## config.mk

```make
export PLATFORM = ihp-sg13g2
export DESIGN_NAME = reg_file_scoreboard
export DESIGN_NICKNAME = d
export VERILOG_FILES = /design/src/rtl/reg_file_scoreboard.sv
export SDC_FILE = /design/constraint.sdc
export NUM_CORES = 2
export LEC_CHECK = 0
export BUFFER_PORTS_ARGS = -buffer_cell sg13g2_buf_2
export CORE_MARGIN = 20
export CORE_UTILIZATION = 45
export DETAILED_ROUTE_END_ITERATION = 6
export GPL_ROUTABILITY_DRIVEN = 0
export PLACE_DENSITY = 0.63
export REMOVE_ABC_BUFFERS = 1
export SETUP_SLACK_MARGIN = 0.02
export SYNTH_ARGS = -nofsm -noshare
export SYNTH_HDL_FRONTEND = slang
export SYNTH_SLANG_ARGS = --single-unit
```

## constraint.sdc

```tcl
create_clock -name clk -period 8.1 [get_ports clk]
set_input_delay 0.81 -clock clk [delete_from_list [all_inputs] [get_ports clk]]
set_output_delay 0.81 -clock clk [all_outputs]
set_load 0.05 [all_outputs]
```

## src/rtl/reg_file_scoreboard.sv

```systemverilog
// Register file with write-through bypass and a per-register pending-write
// scoreboard, tracking issued-but-not-written-back destinations.
module reg_file_scoreboard #(
    parameter int DATA_W = 32,
    parameter int ADDR_W = 5,
    parameter int NUM_RD = 2
) (
    input  logic                     clk,
    input  logic                     rst,
    input  logic                     wr_en,
    input  logic [ADDR_W-1:0]        wr_addr,
    input  logic [DATA_W-1:0]        wr_data,
    input  logic [NUM_RD*ADDR_W-1:0] rd_addr,
    output logic [NUM_RD*DATA_W-1:0] rd_data,
    output logic [NUM_RD-1:0]        rd_busy,
    input  logic                     iss_en,
    input  logic [ADDR_W-1:0]        iss_addr,
    input  logic                     flush,
    output logic [ADDR_W:0]          busy_cnt
);

    localparam int DEPTH = 1 << ADDR_W;

    logic [DATA_W-1:0] regs_q [DEPTH];
    logic [DATA_W-1:0] regs_d [DEPTH];
    logic [DEPTH-1:0]  busy_q;
    logic [DEPTH-1:0]  busy_d;
    logic [ADDR_W:0]   busy_cnt_q;
    logic [ADDR_W:0]   busy_cnt_d;

    logic wr_hit;
    logic iss_hit;

    assign wr_hit  = wr_en && (wr_addr != '0);
    assign iss_hit = iss_en && (iss_addr != '0);

    always_comb begin
        regs_d = regs_q;
        if (wr_hit) begin
            regs_d[wr_addr] = wr_data;
        end
        regs_d[0] = '0;
    end

    // Order matters: flush, then writeback clear, then issue set, so a new
    // producer on the same edge always leaves its register marked busy.
    always_comb begin
        busy_d = busy_q;
        if (flush) begin
            busy_d = '0;
        end
        if (wr_hit) begin
            busy_d[wr_addr] = 1'b0;
        end
        if (iss_hit) begin
            busy_d[iss_addr] = 1'b1;
        end
        busy_d[0] = 1'b0;
    end

    always_comb begin
        busy_cnt_d = '0;
        for (int i = 0; i < DEPTH; i++) begin
            busy_cnt_d = busy_cnt_d + (ADDR_W+1)'(busy_d[i]);
        end
    end

    always_ff @(posedge clk or negedge rst) begin
        if (!rst) begin
            for (int i = 0; i < DEPTH; i++) begin
                regs_q[i] <= '0;
            end
            busy_q     <= '0;
            busy_cnt_q <= '0;
        end else begin
            regs_q     <= regs_d;
            busy_q     <= busy_d;
            busy_cnt_q <= busy_cnt_d;
        end
    end

    assign busy_cnt = busy_cnt_q;

    // Outputs are gated by rst so the bypass path cannot leak wr_data during reset.
    for (genvar k = 0; k < NUM_RD; k++) begin : g_rd
        logic [ADDR_W-1:0] ra;
        logic              byp;
        logic              iss_tgt;

        assign ra      = rd_addr[k*ADDR_W +: ADDR_W];
        assign byp     = wr_hit && (wr_addr == ra);
        assign iss_tgt = iss_hit && (iss_addr == ra);

        assign rd_data[k*DATA_W +: DATA_W] = !rst ? '0 : (byp ? wr_data : regs_q[ra]);
        assign rd_busy[k] = rst && busy_q[ra] && !(byp && !iss_tgt);
    end

endmodule

```

* After elaboration in Yosys (flattened, before gate mapping)
Cells that the tools add are included.
Operators by class: equality and inequality tests 4, order comparisons 10, reductions and logical operators 21, muxes and demuxes 24, bitwise logic cells 6, add/subtract/negate cells 30
Operator list (count):
- $bwmux W1024 | 1
- $mux W32 | 12
- $bmux W32 S5 | 2
- $demux W32 S5 | 1
- $add A6 B1 Y6 | 25
- $and A32 B32 Y32 | 1
- $not A32 Y32 | 1
- $or A32 B32 Y32 | 1
- $lt A5 B6 Y1 const B | 4
- $eq A5 B5 Y1 | 4
- $ge A6 B6 Y1 const B | 3
- $not A5 Y6 | 3
- $logic_and A1 B1 Y1 | 15
- $bmux W1 S5 | 2
- $demux W1 S5 | 2
- $ge A5 B1 Y1 const B | 2
- $reduce_bool A5 Y1 | 2
- $add A5 B1 Y6 | 1
- $lt A6 B1 Y1 const B | 1
- $add A4 B1 Y5 | 1
- $add A3 B1 Y4 | 1
- $logic_not A1 Y1 | 4
- $mux W1 | 4
- $add A2 B1 Y3 | 1
- $add A1 B1 Y2 | 1
Storage, ports and cells: output and inout bits 72, register bits after elaboration 1029

* Depth between registers and ports, before layout
depth in word-level cells 39, gate-level depth with buffers 23, mapped depth without buffers 17

* Worst setup path before layout
No wires, ideal clock.
path kind in2out, start point in rd_addr[1], end point out rd_data[30], data required time 7.290 ns, stages on the path 11, arrival time 2.754 ns, slack 4.536 ns, path buffers 5, cells stage by stage buf_1 buf_1 buf_1 buf_1 buf_1 a221oi_1 nor3_1 a21oi_1 o21ai_1 nor2_1 nor3_1
Between the ends: cells in the longest elaborated chain, start to end 6
Ends and longest elaborated chain:
- from (decl) | line 13 | input logic [NUM_RD*ADDR_W-1:0] rd_addr,
- $not A5 Y6 (not written as such) | line 94 | assign rd_data[k*DATA_W +: DATA_W] = !rst ? '0 : (byp ? wr_data : regs_q[ra]);
- $bmux W32 S5 | line 94
- $mux W32 (not written as such) (2 in series) | line 94
- $mux W32 * (2 in series) | line 94
- to (decl) | line 14 | output logic [NUM_RD*DATA_W-1:0] rd_data,
Every way passes the cells marked *; elsewhere a longest branch is shown, timed or not. The select of a mux whose other input is x is not followed.

* Worst setup path after layout
start point in wr_addr[2], end point out rd_data[19]
Between the ends: cells in the longest elaborated chain, start to end 5
Ends and longest elaborated chain:
- from (decl) | line 11 | input logic [ADDR_W-1:0] wr_addr,
- $reduce_bool A5 Y1 | line 34 | assign wr_hit = wr_en && (wr_addr != '0);
- $logic_and A1 B1 Y1 | line 34
- $logic_and A1 B1 Y1 * | line 91 | assign byp = wr_hit && (wr_addr == ra);
- $mux W32 * (2 in series) | line 94
Every way passes the cells marked *; elsewhere a longest branch is shown, timed or not.

==> results.py <==
metrics = {
    "yosys": {
        "ys.flop_type": "dfrbpq_1",
        "synth_warnings": 1,
        "synth_seq_cells": 1028,
        "synth.distinct_cells": 37,
        "netlist_area_sq_mm": 0.106,
        "netlist_instances": 4592,
        "synth_top_area_cell": "dfrbpq_1",
        "ys_seq_area_frac": 0.474,
        "synthTopCellsByArea": "dfrbpq_1 (47%), mux2_1 (21%), mux4_1 (15%)",
        "synth_top_area_frac": 0.474,
        "syn_avg_cell_area_sq_um": 23.1,
    },
    "min_path": {
        "worstHoldStart": "regs_q[848]$_DFFE_PN0P_",
        "min_path_type": "flip-flop to flip-flop",
    },
    "worst_setup_path": {
        "critPathArrivalTime_ps": 4340,
        "cp_max_fo": 8,
        "worst_setup_path_start_kind": "input pin",
        "required_ps": 7290,
        "crit_chain": "buf_2 -> buf_1 -> nor2_1 -> nand2_1 -> o21ai_1 -> nor4_1 -> buf_2 -> buf_2 -> buf_1 -> buf_1 -> nor2b_1 -> nor3_1 -> buf_2",
        "end_kind": "primary output",
        "max_stage_delay_ps": 1360,
        "r2r-start": "busy_q[8]$_DFF_PN0_",
        "setup.worst_path.start": "wr_addr[2]",
        "cpMaxStageDelayCell": "nor4_1",
        "path_common_cell": "buf_2",
        "critical_path_class": "input pin to primary output",
    },
    "grt": {
        "grt_usage": 0.121,
        "grt_pass1_vias": 42469,
        "grt_pass1_wl_mm": 378,
        "antenna_found_initial": 0,
        "grt_start_max_net_pins": 17,
        "overflow": 0,
    },
    "cts": {
        "h-tree-depth": 5,
        "insertion_delay_ps": 410,
        "root_buffer": "buf_16",
        "clock_path_buffers": 4,
        "cts_resized": 0,
        "hold_buffers": 0,
        "cts_setup_buffers": 0,
        "numClockSinks": 1028,
        "cts_buffers": 178,
        "clkTransAtPathRegs_ps": 20,
        "cts_tree": "built",
    },
    "final_layout": {
        "n_antenna_cell": 0,
        "instances_no_fill": 5109,
        "final_util": 0.500,
        "final_cell_area_sq_mm": 0.117,
        "finalNetCount": 5166,
        "synthToLayoutAreaGrowth_pct": 9.83,
        "num-fill-cells": 12181,
        "drive_gt1_frac": 0.0630,
    },
    "floorplan": {
        "taps": 0,
        "io_pins": 129,
        "initial_core_util": 0.456,
        "rows": 127,
        "dieHeight_um": 526,
        "dieWidth_um": 526,
        "core_sq_mm": 0.233,
        "dieArea_sq_mm": 0.276,
    },
    "sta": {
        "setup_viol_count_final": 0,
        "drv_fanout": 1,
        "worstMarginPinSlew_ps": 1710,
        "fin_crit_ps": 5150,
        "finalMaxSlewViolations": 0,
        "hold_violations": 0,
        "fin_skew_ps": 4.29,
        "max_freq_ghz": 0.194,
        "finalCritPeriodShare": 0.636,
        "maxSlewHeadroom": 0.318,
        "setup_tns_ps": 0,
        "rsz0062_at_grt": "no",
    },
    "route": {
        "drt_pass1_iterations": 5,
        "via_per_inst": 7.95,
        "drc": 0,
        "vias": 40625,
        "drt_iter0_markers": 2319,
        "postRouteAntennaNets": 0,
        "wire_per_inst_um": 52.2,
        "routed_wl_mm": 267,
    },
    "power": {
        "power_density_mw_per_mm2": 133,
        "p_total_mw": 15.6,
        "peakVddDrop_mv": 2.04,
        "leakagePower_nw": 8150,
    },
    "status": {
        "failed_checks": "max-fanout violations",
        "status": "complete, but fails checks",
    },
    "place": {
        "dp_cells": 4929,
        "place_hpwl_mm": 195,
        "dpl_cell_area_sq_mm": 0.108,
        "port_buffers": 127,
    },
    "run": {
        "cap_violations": 0,
    },
}
[synthesized netlist by cell type, types with 16 or more instances]
cell type / count
nor2_1: 111
a221oi_1: 90
nor2b_1: 88
mux2_1: 1214
and2_1: 59
buf_4: 16
mux4_1: 427
xor2_1: 20
nand2b_1: 111
nor3_1: 67
buf_2: 26
a21oi_1: 149
a21o_1: 17
xnor2_1: 52
nand2_1: 94
nand3_1: 56
dfrbpq_1: 1028
a22oi_1: 68
nand4_1: 29
buf_1: 534
o21ai_1: 243
inv_1: 42
[worst paths after layout]
check | end | slack, ps | cells past startpoint
worst max-delay path | rd_data[19] | 2950 | 13
worst min-delay path | regs_q[848]$_DFFE_PN0P_ | 330 | 1
worst max register to register | busy_cnt[3]$_DFF_PN0_ | 5130 | 14
worst min register to register | regs_q[848]$_DFFE_PN0P_ | 330 | 1
max in group asynchronous | regs_q[715]$_DFFE_PN0P_ | 5250 | 10
min in group asynchronous | regs_q[848]$_DFFE_PN0P_ | 840 | 2
[critical path: cells and delay by family]
| kind | cells | cell delay (ps) |
|---|---|---|
| AO/OA/AOI/OAI | 1 | 170 |
| buffers and inverters | 7 | 1560 |
| AND/OR/NAND/NOR | 5 | 1790 |
[state kept, by name, indices dropped and copies added (netlist names)]
register  flops
regs_q      992
busy_q       31
busy_cnt      5
[metal layers]
metal	track usage	vias to the layer above	wire length, um
Metal5	0	-	85
Metal4	0.00301	8	7890
Metal3	0.215	993	131000
Metal2	0.269	20263	128000
Metal1	-	19361	-
[power by group]
group / switching, mW / internal (mW) / total, mW
Sequential: 0.491 / 8.12 / 8.62
Clock: 1.65 / 3.22 / 4.88
Combinational: 0.846 / 1.21 / 2.06
[cells in the final DEF, fill, tap and decap left out, types with 5 or more instances in the layout]
cell type,netlist,routed
buf_1,534,795
xnor2_1,52,52
or2_1,9,9
and2_1,59,59
buf_16,0,179
dfrbpq_1,1028,1028
nand2_1,94,94
o21ai_1,243,243
nand4_1,29,29
nor2_1,111,111
nor4_1,5,5
a22oi_1,68,68
a221oi_1,90,90
mux4_1,427,427
nand3_1,56,56
a21o_1,17,17
nor2b_1,88,88
and3_1,5,5
nor3_1,67,67
a21oi_1,149,149
nand2b_1,111,111
xor2_1,20,20
inv_1,42,42
mux2_1,1214,1214
buf_2,26,131
[logic make-up (layout without fill, tap and decap cells)]
| kind of cell | count (synthesis) | in the layout | synth area share |
|---|---|---|---|
| compound gates | 569 | 569 | 0.0551 |
| buf+inv | 631 | 1148 | 0.0460 |
| simple gates | 650 | 650 | 0.0538 |
| mux | 1641 | 1641 | 0.361 |
| flops | 1028 | 1028 | 0.474 |
| other cells | 1 | 1 | 0.0000684 |
| xor+xnor | 72 | 72 | 0.00985 |
[cell type report]
cell class	count	area [sq um]	share of cell area
Timing Repair Buffer	926	6960	0.0597
Clock inverter	1	10.9	0.0000934
Tie cell	1	7.26	0.0000623
Multi-Input combinational cell	2932	50900	0.437
Clock buffer	179	8120	0.0696
Sequential cell	1028	50400	0.432
Inverter	42	229	0.00196
[stage by stage]
stage	hold slack (ps)	worst slack, ps
floorplan	305	3050
global placement	318	3050
detailed placement	320	3040
CTS	328	3030
global route	334	2790
finish	326	2950
No activity file was read; power rests on OpenSTA's default activity.
